**src/rtl/vga_pkg.sv**
```systemverilog
// Shared types and constants for the VGA test-pattern path: pattern modes,
// the packed colour record and the palette loaded at reset.
package vga_pkg;

    typedef enum logic [1:0] {
        VBARS   = 2'd0,
        HBARS   = 2'd1,
        CHECKER = 2'd2,
        SCROLL  = 2'd3
    } pattern_mode_t;

    typedef struct packed {
        logic [7:0] r;
        logic [7:0] g;
        logic [7:0] b;
    } rgb_t;

    localparam int DEFAULT_PAL_LEN = 8;

    // Channels are either 00 or FF, so only the top bit is needed to widen to any CW.
    localparam rgb_t DEFAULT_PAL [DEFAULT_PAL_LEN] = '{
        '{8'hFF, 8'h00, 8'h00},
        '{8'h00, 8'hFF, 8'h00},
        '{8'h00, 8'h00, 8'hFF},
        '{8'hFF, 8'hFF, 8'hFF},
        '{8'hFF, 8'hFF, 8'h00},
        '{8'h00, 8'hFF, 8'hFF},
        '{8'hFF, 8'h00, 8'hFF},
        '{8'h00, 8'h00, 8'h00}
    };

endpackage

```
**src/rtl/palette_regfile.sv**
```systemverilog
// NUM_BARS-entry colour palette: one synchronous write port, one combinational
// read port, entries return to the default palette on reset.
module palette_regfile
    import vga_pkg::*;
#(
    parameter int NUM_BARS = 4,
    parameter int CW       = 8,
    parameter int IW       = $clog2(NUM_BARS)
) (
    input  logic            clk_25,
    input  logic            TD_RESET_N,
    input  logic            wr_en,
    input  logic [IW-1:0]   wr_idx,
    input  logic [3*CW-1:0] wr_rgb,
    input  logic [IW-1:0]   rd_idx,
    output logic [3*CW-1:0] rd_rgb
);

    logic [3*CW-1:0] entry_reg [NUM_BARS];
    logic [3*CW-1:0] def_pal   [NUM_BARS];

    for (genvar gi = 0; gi < NUM_BARS; gi++) begin : g_default
        assign def_pal[gi] = {{CW{DEFAULT_PAL[gi % DEFAULT_PAL_LEN].r[7]}},
                              {CW{DEFAULT_PAL[gi % DEFAULT_PAL_LEN].g[7]}},
                              {CW{DEFAULT_PAL[gi % DEFAULT_PAL_LEN].b[7]}}};
    end

    always_ff @(posedge clk_25 or negedge TD_RESET_N) begin
        if (!TD_RESET_N) begin
            for (int i = 0; i < NUM_BARS; i++) begin
                entry_reg[i] <= def_pal[i];
            end
        end else if (wr_en) begin
            entry_reg[wr_idx] <= wr_rgb;
        end
    end

    // Same-cycle read sees the pre-write entry.
    assign rd_rgb = entry_reg[rd_idx];

endmodule

```
**src/rtl/color_bar_gen.sv**
```systemverilog
// Test-pattern generator: maps timing-core coordinates to a palette index per
// pattern mode and registers the resulting colour one cycle later.
module color_bar_gen
    import vga_pkg::*;
#(
    parameter int HVID        = 640,
    parameter int VVID        = 480,
    parameter int NUM_BARS    = 4,
    parameter int CW          = 8,
    parameter int SCROLL_STEP = 4,
    localparam int IW         = $clog2(NUM_BARS)
) (
    input  logic          clk_25,
    input  logic          TD_RESET_N,
    input  logic [9:0]    horizontal_num,
    input  logic [9:0]    vertical_num,
    input  logic          frame_start,
    input  logic          load_enable,
    input  logic [IW-1:0] load_idx,
    input  logic [3*CW-1:0] load_rgb,
    input  logic          mode_wr,
    input  logic [1:0]    mode_sel,
    output logic [CW-1:0] red,
    output logic [CW-1:0] green,
    output logic [CW-1:0] blue
);

    localparam int BW = HVID / NUM_BARS;
    localparam int BH = VVID / NUM_BARS;

    pattern_mode_t   pending_mode_reg, pending_mode_next;
    pattern_mode_t   active_mode_reg, active_mode_next;
    logic [9:0]      offset_reg, offset_next;
    logic [10:0]     offset_adv;
    logic [3*CW-1:0] rgb_reg, rgb_next;

    logic [10:0]     scroll_sum;
    logic [10:0]     scroll_x;
    logic            blank;
    logic [NUM_BARS-2:0] h_ge, v_ge, x_ge;
    logic [IW-1:0]   hbar, vbar, xbar, bar_idx;
    logic [3*CW-1:0] pal_rgb;

    function automatic logic [IW-1:0] bar_count(input logic [NUM_BARS-2:0] ge);
        logic [IW-1:0] n;
        n = '0;
        for (int k = 0; k < NUM_BARS - 1; k++) begin
            if (ge[k]) n = IW'(k + 1);
        end
        return n;
    endfunction

    always_comb begin
        pending_mode_next = pending_mode_reg;
        active_mode_next  = active_mode_reg;
        offset_next       = offset_reg;
        offset_adv        = {1'b0, offset_reg} + 11'(SCROLL_STEP);
        if (frame_start) begin
            active_mode_next = pending_mode_reg;
            if (pending_mode_reg == SCROLL) begin
                offset_next = (offset_adv >= 11'(HVID)) ? 10'(offset_adv - 11'(HVID))
                                                        : offset_adv[9:0];
            end else begin
                offset_next = '0;
            end
        end
        if (mode_wr) begin
            pending_mode_next = pattern_mode_t'(mode_sel);
        end
    end

    // The pixel arriving with frame_start already belongs to the new frame,
    // so it is coloured with the freshly committed mode and offset.
    assign scroll_sum = {1'b0, horizontal_num} + {1'b0, offset_next};
    assign scroll_x   = (scroll_sum >= 11'(HVID)) ? scroll_sum - 11'(HVID) : scroll_sum;

    for (genvar gi = 1; gi < NUM_BARS; gi++) begin : g_thresh
        assign h_ge[gi-1] = {1'b0, horizontal_num} >= 11'(gi * BW);
        assign v_ge[gi-1] = {1'b0, vertical_num}   >= 11'(gi * BH);
        assign x_ge[gi-1] = scroll_x               >= 11'(gi * BW);
    end

    assign hbar = bar_count(h_ge);
    assign vbar = bar_count(v_ge);
    assign xbar = bar_count(x_ge);

    always_comb begin
        bar_idx = hbar;
        case (active_mode_next)
            VBARS:   bar_idx = hbar;
            HBARS:   bar_idx = vbar;
            CHECKER: bar_idx = hbar + vbar;
            SCROLL:  bar_idx = xbar;
            default: bar_idx = hbar;
        endcase
    end

    palette_regfile #(
        .NUM_BARS (NUM_BARS),
        .CW       (CW),
        .IW       (IW)
    ) u_palette (
        .clk_25     (clk_25),
        .TD_RESET_N (TD_RESET_N),
        .wr_en      (load_enable),
        .wr_idx     (load_idx),
        .wr_rgb     (load_rgb),
        .rd_idx     (bar_idx),
        .rd_rgb     (pal_rgb)
    );

    assign blank    = ({1'b0, horizontal_num} >= 11'(HVID)) || ({1'b0, vertical_num} >= 11'(VVID));
    assign rgb_next = blank ? '0 : pal_rgb;

    always_ff @(posedge clk_25 or negedge TD_RESET_N) begin
        if (!TD_RESET_N) begin
            pending_mode_reg <= VBARS;
            active_mode_reg  <= VBARS;
            offset_reg       <= '0;
            rgb_reg          <= '0;
        end else begin
            pending_mode_reg <= pending_mode_next;
            active_mode_reg  <= active_mode_next;
            offset_reg       <= offset_next;
            rgb_reg          <= rgb_next;
        end
    end

    assign red   = rgb_reg[3*CW-1 -: CW];
    assign green = rgb_reg[2*CW-1 -: CW];
    assign blue  = rgb_reg[CW-1   -: CW];

endmodule
```
**config.mk**
```make
export PLATFORM = asap7
export DESIGN_NAME = color_bar_gen
export DESIGN_NICKNAME = d
export VERILOG_FILES = /design/src/rtl/vga_pkg.sv /design/src/rtl/palette_regfile.sv /design/src/rtl/color_bar_gen.sv
export SDC_FILE = /design/constraint.sdc
export NUM_CORES = 1
export LEC_CHECK = 0
export BUFFER_PORTS_ARGS = -buffer_cell BUFx2_ASAP7_75t_R
export CAP_MARGIN = 20
export CORE_MARGIN = 1
export CORE_UTILIZATION = 45
export CORNER = TC
export CTS_BUF_LIST = BUFx4_ASAP7_75t_R
export DETAILED_ROUTE_END_ITERATION = 8
export GPL_TIMING_DRIVEN = 0
export MAX_ROUTING_LAYER = M5
export PLACE_DENSITY = 0.71
export SYNTH_ARGS = -nofsm -noshare
export SYNTH_HDL_FRONTEND = slang
export SYNTH_SLANG_ARGS = --single-unit
```
**constraint.sdc**
```tcl
# times in ps, capacitances in fF
create_clock -name clk_25 -period 620 [get_ports clk_25]
set_input_delay 31 -clock clk_25 [delete_from_list [all_inputs] [get_ports clk_25]]
set_output_delay 31 -clock clk_25 [all_outputs]
set_load 2 [all_outputs]
```
-- Yosys cells after proc, flatten, opt, wreduce, memory -nomap -nowiden
Index checks and enable logic that the tools add are counted.
Widths: inputs -> output; s select.
- output and inout bits: 24
- word-level logic and storage cells: 60
- input port bits: 53
- flip-flop bits (word level): 134
- equal/unequal tests: 4
- order comparisons: 16
- multiplexer cells: 22
- bitwise logic cells: 2
- $add $sub $neg: 5
- reductions and logical operators: 3
- operator list (cell ; number):
    $bwmux 96 ; 1
    $mux 24 ; 4
    $bmux 24 s2 ; 1
    $demux 24 s2 ; 1
    $ge 10x9->1 const B ; 4
    $mux 10 ; 3
    $ge 11x10->1 const B ; 2
    $ge 11x9->1 const B ; 2
    $ge 10x8->1 const B ; 2
    $mux 2 ; 7
    $add 10x10->11 ; 1
    $add 10x3->11 const B ; 1
    $ge 11x8->1 const B ; 1
    $mux 11 ; 1
    $sub 11x10->11 const B ; 1
    $ge 10x10->1 const B ; 1
    $ge 10x7->1 const B ; 1
    $sub 10x10->10 const B ; 1
    $pmux 2 s4 ; 1
    $eq 2x2->1 const B ; 3
    $ge 3x3->1 const B ; 2
    $not 2->3 ; 2
    $lt 3x1->1 const B ; 1
    $mux 1 ; 3
    other kinds (5) ; 5

-- Logic depth before layout (Yosys ltp)
Gate-level depths: netlist of the first run.
- depth after elaboration: 18
- gate-level depth with buffers: 18
- mapped depth without buffers: 14

-- Hierarchy
Synthesis of the first run repeated with hierarchy kept, for this count alone.
- cells, all modules: 832
- area total of the unflattened synthesis: 116.276 um2
- modules (own cells, without submodules) (module ; instances ; seq. area each (um2) ; area an instance (um2) ; cells each):
    palette_regfile ; 1 ; 36.392 ; 75.845 ; 536
    color_bar_gen ; 1 ; 14.405 ; 40.430 ; 296

-- Worst setup path before layout of the first run
No wires, ideal clock.
- kind: register to register
- start: register offset_reg[2]
- end: register rgb_reg[11]
- slack: 35.7 ps
- setup time: 28.5 ps
- clock period less this slack: 584.3 ps
- buffers on the path: 4
- data required time: 591.5 ps
- arrival time: 555.8 ps
- cell stages (with the launch flop): 18
- cells stage by stage: DFFASRHQNx1 > BUFx6f > OR5x1 > BUFx6f > AND3x2 > OR4x1 > AOI211x1 > AND3x1 > OA211x2 > AOI211x1 > AO21x2 > AND3x2 > OR4x2 > BUFx12f > BUFx12f > AND3x1 > AO221x1 > AOI21x1
- cells in the longest elaborated chain, start to end: 18
- elaborated cells on any way between the ends: 22
- those cells by class: add/sub: 4; order compare: 5; mux: 12; bitwise: 1
- RTL lines (element ; line ; source):
    from (decl) ; color_bar_gen.sv:33 ; logic [9:0] offset_reg, offset_next;
    from (signal assigned) ; color_bar_gen.sv:124 ; offset_reg <= offset_next;
    $add 10x3->11 ; color_bar_gen.sv:57 ; offset_adv = {1'b0, offset_reg} + 11'(SCROLL_STEP);
    $sub 10x10->10 / $ge 11x10->1 (equally long branches) ; color_bar_gen.sv:61 ; offset_next = (offset_adv >= 11'(HVID)) ? 10'(offset_adv - 11'(HVID))
    $mux 10 ; color_bar_gen.sv:61 ;
    $mux 10 ; color_bar_gen.sv:60 ; if (pending_mode_reg == SCROLL) begin
    $mux 10 * ; color_bar_gen.sv:58 ; if (frame_start) begin
    $add 10x10->11 * ; color_bar_gen.sv:74 ; assign scroll_sum = {1'b0, horizontal_num} + {1'b0, offset_next};
    $sub 11x10->11 / $ge 11x10->1 (equally long branches) ; color_bar_gen.sv:75 ; assign scroll_x = (scroll_sum >= 11'(HVID)) ? scroll_sum - 11'(HVID) : scroll_sum;
    $mux 11 * ; color_bar_gen.sv:75 ;
    [... 2 more ...] ; n/a ;
    $mux 2 ; color_bar_gen.sv:48 ; if (ge[k]) n = IW'(k + 1);
    $mux 2 * ; color_bar_gen.sv:48 ;
    $pmux 2 s4 * ; color_bar_gen.sv:89 ; case (active_mode_next)
    $not 2->3 (not written as such) * ; palette_regfile.sv:39 ; assign rd_rgb = entry_reg[rd_idx];
    $bmux 24 s2 * ; palette_regfile.sv:39 ;
    $mux 24 (not written as such) * (2 in series) ; palette_regfile.sv:39 ;
    $mux 24 * ; color_bar_gen.sv:113 ; assign rgb_next = blank ? '0 : pal_rgb;
    net rgb_next[11] ; color_bar_gen.sv:35 ; logic [3*CW-1:0] rgb_reg, rgb_next;
    to (signal assigned) ; color_bar_gen.sv:125 ; rgb_reg <= rgb_next;
    to (decl) ; color_bar_gen.sv:35 ;
The timed path passes the listed nets; every way through them passes the cells marked *. The select of a mux whose other input is x is not followed.
A chain may end at the register's enable or synchronous reset.

-- Final worst setup path of the first run
- start: register offset_reg[2]
- end: register rgb_reg[18]
- cells in the longest elaborated chain, start to end: 18
- elaborated cells on any way between the ends: 22
- those cells by class: add/sub: 4; order compare: 5; mux: 12; bitwise: 1
- RTL lines (element ; line):
    $add 10x3->11 * ; color_bar_gen.sv:57
    $sub 10x10->10 / $ge 11x10->1 (equally long branches) ; color_bar_gen.sv:61
    $mux 10 * ; color_bar_gen.sv:61
    $mux 10 * ; color_bar_gen.sv:60
    $mux 10 * ; color_bar_gen.sv:58
    net offset_next[9] ; color_bar_gen.sv:33
    $add 10x10->11 * ; color_bar_gen.sv:74
    $sub 11x10->11 / $ge 11x10->1 (equally long branches) ; color_bar_gen.sv:75
    [... 3 more ...] ; n/a
    $mux 2 ; color_bar_gen.sv:48
    $mux 2 * ; color_bar_gen.sv:48
    $pmux 2 s4 * ; color_bar_gen.sv:89
    $not 2->3 (not written as such) * ; palette_regfile.sv:39
    $bmux 24 s2 * ; palette_regfile.sv:39
    $mux 24 (not written as such) * (2 in series) ; palette_regfile.sv:39
    $mux 24 * ; color_bar_gen.sv:113
    net rgb_next[18] ; color_bar_gen.sv:35
Marks and branches as above.

==> impl_metrics.ini, run 1 <==
[drt]
wl_m2_microns = 904
routed_wl_microns = 2500
first_pass_iters = 4
wl_per_cell_microns = 2.07
wl_m4_microns = 331
dr_total_vias = 8640
drc = 0
drt-vias-per-instance = 7.15
wl_m3_microns = 1230
drt_iter0_drc = 246
drtAntennaViolNets = 0

[die]
num_rows = 58
ioPinCount = 77
die_h_microns = 18.0
initial_utilization_pct = 45.9
die_area_sq_um = 323
die_w_microns = 18.0
core_area_sq_um = 249

[min_path]
hp-class = input port to flop

[placed_design]
place_area_sq_um = 130
dp_cells = 1100
port_buffers = 69
dp_worst_setup_slack_ps = 3.63
globalplace.congestion = 0.609
post-dp-hpwl_microns = 1720

[clocking]
htree_num_levels = 4
clk_pin_slew_ps = 22
cts.sinks = 134
insertion_delay_ps = 76
tritoncts = done
cts_max_path_buffers = 2
ctsRootBufferMaster = BUFx4
cts_buffers = 17

[global_routing]
grt-busiest-layer = M2
grtUsagem3_pct = 18.4
m2_usage_pct = 22.9
grt_pass1_vias = 7557
grt_util_m4_pct = 3.01
grt_pass1_wl_microns = 3860
track_usage_pct = 12.2
grt_start_max_net_pins = 49
grt_overflow = 0

[critical_path]
crit_fanout = 10
crit_type = flop to flop
arrival_ps = 664
critPathCaptureType = flop
cp.required_ps = 676
start_kind = flop

[timing]
skew_ps = 6.16
worst_pin_slew_ps = 124
drv_slew = 0
rsz0062_at_grt = true
fin_ws_ps = 11.5
fmax_mhz = 1640
slew_headroom_pct = 61.4
min_period_ps = 609
hold_slack_ps = 5.51
setup-violations-final = 0
finalCritPeriodShare_pct = 98.1
finalHoldViolCount = 0

[synthesis]
synthCells = 780
synth-compound-area-share_pct = 24.6
yosys.cell_count.top_type = DFFASRHQNx1
synth-warning-count = 1
synth_comb_area_leader = compound AO/OA/AOI/OAI gates
ys_types = 45
synth_xor_area_share_pct = 1.44
ys_ff_latch = 134
ys_top_cells_by_count = DFFASRHQNx1 (134), NOR2x1 (110), AO21x1 (107)
synth_top_area_cell = DFFASRHQNx1
syn_area_sq_um = 115
synthAdderAreaFrac_pct = 0.229
synthFlopType = DFFASRHQNx1
synth_top_area_share_pct = 44.3
synth-simple-area-share_pct = 22.7
async_reset_ff_share_pct = 100
ys_top_cells_by_area = DFFASRHQNx1 (44%), NOR2x1 (8.4%), AO21x1 (8.2%)
synth-seq-area-share_pct = 44.3
avgSynthCellArea_sq_um = 0.147

[final_layout]
instances_no_fill = 1208
area_delta_synth_final_pct = 21.1
largest_reg_flops = 96
n_fill_cell = 1310
num_antenna_cells = 0
stdcell_area_sq_um = 139
drive_gt1_share_pct = 31.4
nets = 1132

[power_and_ir_drop]
p_leak_nw = 92.4
total_power_mw = 0.676
powerDensity_nw_per_um2 = 4870
irDropWorstVdd_uv = 2340

[flow_run]
drv_cap = 0

[outcome]
status = completed
what timing repair did:
item / 4_1_cts / 5_1_grt
endpoints found under the setup margin: 0 / 24
gates resized for setup: 0 / 4
setup buffers: 0 / 15
hold buffers: 60 / 0
endpoints found under the hold margin: 130 / 0
worst paths after layout:
check | startpoint | to | slack, ps | depth (start not counted)
setup / recovery | offset_reg[2] | rgb_reg[18] | 11 | 18
hold reg to reg | active_mode_reg[0] | active_mode_reg[0] | 63 | 1
min in group asynchronous | TD_RESET_N | u_palette.entry_reg[94] | 15 | 4
hold / removal | load_idx[0] | u_palette.entry_reg[95] | 6 | 4
setup reg to reg | offset_reg[2] | rgb_reg[18] | 11 | 18
max in group asynchronous | TD_RESET_N | u_palette.entry_reg[7] | 497 | 5
metrics by stage:
stage | util (%) | TNS [ps]
2_1_floorplan | - | 0
3_3_place_gp | 51.6 | 0
3_5_place_dp | 52.0 | 0
4_1_cts | 54.9 | 0
5_1_grt | 55.6 | -13.3
6_report | 55.6 | 0
placed cells by master (no fill, tap or decap), drive strengths merged, types with 10 or more instances in the layout:
cell / Yosys / layout
BUF: 61 / 229
TIEHI: 1 / 134
OR2: 10 / 10
INV: 49 / 60
NAND2: 12 / 12
OR3: 14 / 14
OA21: 36 / 36
AND2: 18 / 18
AOI21: 31 / 31
NOR2: 110 / 110
AND3: 71 / 71
OR4: 29 / 29
AO221: 27 / 27
DFFASRHQN: 134 / 134
AO21: 108 / 108
routing by layer:
| layer | vias to the layer above | share of wire (%) |
|---|---|---|
| M1 | 3213 | - |
| M2 | 4745 | 36 |
| M3 | 631 | 49 |
| M4 | 51 | 13 |
| M5 | 0 | 1.6 |
| M6 | 0 | 0 |
| M7 | - | 0 |
cells by family (layout without fill, tap and decap cells):
| kind of cell | count (synthesis) | in the layout |
|---|---|---|
| compound gates | 244 | 244 |
| xor+xnor | 10 | 10 |
| fa+ha+maj | 2 | 2 |
| buf+inv | 110 | 289 |
| flops | 134 | 134 |
| other cells | 1 | 134 |
| simple gates | 279 | 279 |
cell type report:
type / instances / area (sq um) / area share (%)
clock buffers: 21 / 2.14 / 1.54
flip-flops and latches: 134 / 50.8 / 36.6
plain buffers: 61 / 5.57 / 4.01
well taps: 116 / 3.38 / 2.44
tie cells: 134 / 5.86 / 4.22
repair buffers: 147 / 12.0 / 8.62
multi-input cells: 535 / 56.1 / 40.4
clock inverters: 11 / 0.758 / 0.546
inverters: 49 / 2.17 / 1.57
worst max-delay path, stage by stage (launching register included):
cell and delay [ps]:
DFFASRHQNx1 63, BUFx6f 24, OR5x1 50, BUFx6f 24, NOR3x2 23, AO32x1 36, BUFx6f 20, XNOR2x1 31
OA211x2 33, OA21x2 27, NOR3x2 18, AO21x2 35, AND3x2 24, OR4x2 62, BUFx12f 28, BUFx12f 19
AND3x1 17, AO221x1 32, AOI21x1 16
report_power, final:
group / internal (mW) / leakage (nW) / switching (mW)
Sequential: 0.249 / 22.3 / 0.0263
Clock: 0.0660 / 3.27 / 0.0933
Combinational: 0.123 / 66.8 / 0.118
Total: 0.438 / 92.4 / 0.238
No activity file was read; power rests on OpenSTA's default activity.
==> run 2, diff against run 1 <==
--- a/config.mk
+++ b/config.mk
@@ -8,13 +8,14 @@
 export BUFFER_PORTS_ARGS = -buffer_cell BUFx2_ASAP7_75t_R
 export CAP_MARGIN = 20
 export CORE_MARGIN = 1
-export CORE_UTILIZATION = 45
+export CORE_UTILIZATION = 40
 export CORNER = TC
 export CTS_BUF_LIST = BUFx4_ASAP7_75t_R
 export DETAILED_ROUTE_END_ITERATION = 8
 export GPL_TIMING_DRIVEN = 0
 export MAX_ROUTING_LAYER = M5
-export PLACE_DENSITY = 0.71
+export PLACE_DENSITY = 0.65
+export RECOVER_POWER = 25
 export SYNTH_ARGS = -nofsm -noshare
 export SYNTH_HDL_FRONTEND = slang
 export SYNTH_SLANG_ARGS = --single-unit
==> impl_metrics.ini, run 2 (synthesis gave the netlist of run 1 again) <==
[outcome]
status = completed

[timing]
finalHoldViolCount = 0
rsz0062_at_grt = true
min_period_ps = 611
slew_headroom_pct = 42.1
fmax_mhz = 1640
setup-violations-final = 0
finalCritPeriodShare_pct = 98.5
worst_pin_slew_ps = 185
drv_slew = 0
skew_ps = 5.76

[clocking]
clk_pin_slew_ps = 23
insertion_delay_ps = 76
ctsRootBufferMaster = BUFx4
cts_buffers = 17
cts_max_path_buffers = 2
tritoncts = done
cts.sinks = 134
htree_num_levels = 4

[critical_path]
r2r-end = rgb_reg[3]
reg2reg_slack_ps = 9
start_kind = flop
crit_fanout = 10
r2r_cells = 18
crit_start = offset_reg[2]
crit_type = flop to flop
cp.required_ps = 673
cp-endpoint = rgb_reg[3]
critPathCaptureType = flop
arrival_ps = 664
r2r_start = offset_reg[2]

[min_path]
hp-class = input port to flop

[final_layout]
regArea_sq_um = 50.8
utilization_pct = 49.3
final_common_cell = BUFx2
nets = 1135
multi_input_area_sq_um = 56.1
largest_reg_flops = 96
instances_no_fill = 1219
n_fill_cell = 1452
area_delta_synth_final_pct = 21.2
num_antenna_cells = 0
drive_gt1_share_pct = 31.6
layout_common_cells = BUFx2 (177), DFFASRHQNx1 (134), TIEHIx1 (134)

[die]
die_w_microns = 18.9
ioPinCount = 77
core_area_sq_um = 282
die_area_sq_um = 358
initial_utilization_pct = 40.6
die_h_microns = 18.9
num_rows = 62

[drt]
drt-vias-per-instance = 7.02
first_pass_iters = 4
routed_wl_microns = 2570
drt_iter0_drc = 180
drtAntennaViolNets = 0
wl_per_cell_microns = 2.11
dr_total_vias = 8556
drc = 0

[placed_design]
globalplace.congestion = 0.598
port_buffers = 69
post-dp-hpwl_microns = 1790
dp_cells = 1109

[power_and_ir_drop]
total_power_mw = 0.681
irDropWorstVdd_uv = 1660
p_leak_nw = 91.9
powerDensity_nw_per_um2 = 4900

[flow_run]
drv_cap = 0

[global_routing]
grt_start_max_net_pins = 53
grt_overflow = 0
grt_pass1_wl_microns = 4040
grt_pass1_vias = 7795
track_usage_pct = 11.4
## run 2: power breakdown
part / total [mW] / switching, mW / internal, mW
logic: 0.241 / 0.119 / 0.123
clock network: 0.164 / 0.100 / 0.0635
registers: 0.276 / 0.0268 / 0.249
## run 2: metrics by stage
step | setup TNS (ps) | hold slack (ps) | cell area [sq um] | setup WS (ps)
2_1_floorplan | 0 | 4.33 | 120 | 35.7
3_3_place_gp | 0 | 54.9 | 129 | 5.59
3_5_place_dp | 0 | 47.6 | 130 | 3.01
4_1_cts | 0 | 6.65 | 138 | 0.310
5_1_grt | -0.414 | 6.72 | 139 | -0.401
6_report | 0 | 10.3 | 139 | 9.25
## run 2: repair_timing
action                                  in CTS  in global routing
endpoints found under the hold margin      123                  0
hold buffers                                62                  0
endpoints found under the setup margin       1                 24
setup buffers                                1                 13
gates cloned                                 0                  2
pin swaps                                    0                  5
gates resized for setup                      0                  5
## run 2: worst min-delay path by stage
stage / from / endpoint / slack, ps / depth (start not counted)
2_1_floorplan: TD_RESET_N / u_palette.entry_reg[0] / 4 / 0
3_3_place_gp: mode_sel[1] / pending_mode_reg[1] / 55 / 2
3_5_place_dp: TD_RESET_N / u_palette.entry_reg[67] / 48 / 1
4_1_cts: load_idx[0] / u_palette.entry_reg[72] / 7 / 4
5_1_grt: load_idx[0] / u_palette.entry_reg[72] / 7 / 4
6_report: load_idx[0] / u_palette.entry_reg[95] / 10 / 4
## run 2: routing by layer
metal  wire length [microns]  part of all wire, %  GRT usage (%)  vias up
M1                         -                    -              -     3218
M2                      1010                   39           21.3     4796
M3                      1270                   49           17.5      500
M4                       247                  9.6           2.33       42
M5                        40                  1.6           1.48        0
M6                         0                    0              -        0
M7                         0                    0              -        -
## run 2: critical path: stages, from the launching register on
cell and delay, ps:
DFFASRHQNx1 63, BUFx6f 26, OR5x1 52, BUFx6f 25, AO31x2 23, AO32x1 34, BUFx6f 20, XNOR2x1 29
OA211x2 33, OA21x2 27, NOR3x2 18, AO21x2 36, AND3x2 24, OR4x2 62, BUFx12f 29, BUFx12f 19
AND3x1 16, AO221x1 31, AOI21x1 16
## run 2: final cells by class
type,count,share of cell area (%)
Sequential cell,134,36.6
Tap cell,124,2.60
Multi-Input combinational cell,535,40.4
Clock buffer,19,1.40
Tie cell,134,4.22
Clock inverter,13,0.756
Inverter,49,1.56
Timing Repair Buffer,150,8.45
Buffer,61,4.03
==> run 3, diff against run 2 <==
--- a/config.mk
+++ b/config.mk
@@ -7,6 +7,8 @@
 export LEC_CHECK = 0
 export BUFFER_PORTS_ARGS = -buffer_cell BUFx2_ASAP7_75t_R
 export CAP_MARGIN = 20
+export CELL_PAD_IN_SITES_DETAIL_PLACEMENT = 1
+export CELL_PAD_IN_SITES_GLOBAL_PLACEMENT = 2
 export CORE_MARGIN = 1
 export CORE_UTILIZATION = 40
 export CORNER = TC
@@ -14,7 +16,7 @@
 export DETAILED_ROUTE_END_ITERATION = 8
 export GPL_TIMING_DRIVEN = 0
 export MAX_ROUTING_LAYER = M5
-export PLACE_DENSITY = 0.65
+export PLACE_DENSITY = 0.86
 export RECOVER_POWER = 25
 export SYNTH_ARGS = -nofsm -noshare
 export SYNTH_HDL_FRONTEND = slang
==> impl_metrics.ini, run 3 (synthesis gave the netlist of run 1 again) <==
[final_layout]
nets = 1135
largest_reg_flops = 96
drive_gt1_share_pct = 31.6
stdcell_area_sq_um = 139
layout_common_cells = BUFx2 (176), DFFASRHQNx1 (134), TIEHIx1 (134)
utilization_pct = 49.4
num_antenna_cells = 0
final_common_cell = BUFx2
area_delta_synth_final_pct = 21.6

[power_and_ir_drop]
p_leak_nw = 91.9
combPwrFrac_pct = 35.2
total_power_mw = 0.688
pwr-share-seq_pct = 40.0
powerDensity_nw_per_um2 = 4940
p_int_mw = 0.433
switchingPower_mw = 0.255
irDropWorstVdd_uv = 1560
switching_share_pct = 37.0
clockPowerShare_pct = 24.8

[die]
initial_utilization_pct = 40.6
die_h_microns = 18.9
core_area_sq_um = 282
die_area_sq_um = 358
num_rows = 62
die_w_microns = 18.9
ioPinCount = 77

[critical_path]
reg2reg_slack_ps = 5
crit_type = flop to flop
critPathCaptureType = flop
start_kind = flop
path_cells = BUFx6f -> OR5x1 -> BUFx6f -> NOR3x2 -> AO32x1 -> BUFx6f -> XNOR2x1 -> OA211x2 -> OA21x2 -> NOR3x2 -> AO21x2 -> AND3x4 -> OR4x2 -> BUFx4 -> AND3x1 -> OR4x1 -> AOI21x1
arrival_ps = 673
cp_common_cell = BUFx6f
max_stage_delay_ps = 63
crit_fanout = 7
critical-path-top-delay-family = simple AND/OR/NAND/NOR gates
cp.required_ps = 678
cp_num_buf_inv = 4
worst_path_max_delay_cell = DFFASRHQNx1

[clocking]
ctsRootBufferMaster = BUFx4
cts.sinks = 134
cts_max_path_buffers = 2
cts_buffers = 17
htree_num_levels = 4
clk_pin_slew_ps = 25
insertion_delay_ps = 77
tritoncts = done

[flow_run]
drv_cap = 0

[placed_design]
globalplace.congestion = 0.593
port_buffers = 69
post-dp-hpwl_microns = 1890
place_area_sq_um = 130

[min_path]
hp-class = input port to flop

[outcome]
status = completed

[timing]
finalHoldViolCount = 0
slew_headroom_pct = 20.8
rsz0062_at_grt = true
fmax_mhz = 1630
drv_slew = 0
hold_slack_ps = 4.61
min_period_ps = 615
setup-violations-final = 0
finalCritPeriodShare_pct = 99.2
worst_pin_slew_ps = 254
skew_ps = 5.12

[global_routing]
grt_overflow = 0
grt_pass1_wl_microns = 4240
grt_pass1_vias = 8009
track_usage_pct = 12.2
grt_start_max_net_pins = 50

[drt]
wl_per_cell_microns = 2.27
drt-vias-per-instance = 7.02
first_pass_iters = 4
wl_m2_microns = 1080
wl_m4_microns = 209
drt_iter0_drc = 150
dr_total_vias = 8555
wl_m3_microns = 1440
drc = 0
routed_wl_microns = 2770
drtAntennaViolNets = 0
==> run 3: cell types whose count changed in the layout (fill, tap and decap cells not counted), sizes merged <==
cell,before,now
CKINVDC,0,3
INV,62,60
BUF,230,229
==> run 3: metrics by stage <==
step / worst slack, ps / cells / TNS (ps)
6_report: 4.79 / 1219 / 0
3_5_place_dp: -4.42 / 1108 / -59.4
5_1_grt: -12.0 / 1219 / -199
3_3_place_gp: -6.58 / 1106 / -109
2_1_floorplan: 35.7 / 913 / 0
4_1_cts: 0.728 / 1202 / 0
==> run 3: timing repair <==
action                     CTS  global route
setup buffers                2            15
setup endpoints to repair   20            22
gates cloned                 0             2
hold buffers                60             0
pin swaps                    0             6
resized for setup            1             7
hold endpoints to repair   139             0
==> run 3: power groups by stage <==
stage,logic (mW),registers (mW),clock network (mW)
final,0.242,0.275,0.171
after global routing,0.253,0.277,0.181
after CTS,0.239,0.275,0.173
after detailed placement,0.232,0.280,0
after global placement,0.228,0.281,0
after floorplan,0.186,0.277,0
==> run 3: final cells by class <==
cell class / count / area, sq um
Fill cell: 1891 / 143
Tap cell: 124 / 3.62
Clock inverter: 14 / 1.87
Sequential cell: 134 / 50.8
Tie cell: 134 / 5.86
Multi-Input combinational cell: 535 / 56.2
Buffer: 61 / 5.67
Timing Repair Buffer: 150 / 11.3
Inverter: 49 / 2.17
Clock buffer: 18 / 1.84
==> run 3: worst reg2reg max path: cells and delay by family (launching register included) <==
family,cells,stage delay [ps]
and+or+nand+nor,7,244
buffers and inverters,4,110
AOI/OAI and AO/OA,5,148
DFF,1,63
xor gates and xnor gates,1,31
==> run 3: metal layers <==
metal	track usage (%)	part of all wire [%]	vias to the layer above
M6	-	0	0
M3	19.9	52	437
M4	2.24	7.6	46
M7	-	0	-
M1	-	-	3220
M2	21.6	39	4852
M5	1.70	1.6	0
==> run 3: path summary, 6_finish.rpt <==
kind	end	start	cells after the start
max in group asynchronous	u_palette.entry_reg[61]	TD_RESET_N	5
min in group asynchronous	u_palette.entry_reg[94]	TD_RESET_N	4
worst max register to register	rgb_reg[23]	offset_reg[2]	17
worst max-delay path	rgb_reg[23]	offset_reg[2]	17
worst min-delay path	u_palette.entry_reg[95]	load_idx[0]	4
worst min register to register	active_mode_reg[0]	active_mode_reg[0]	1
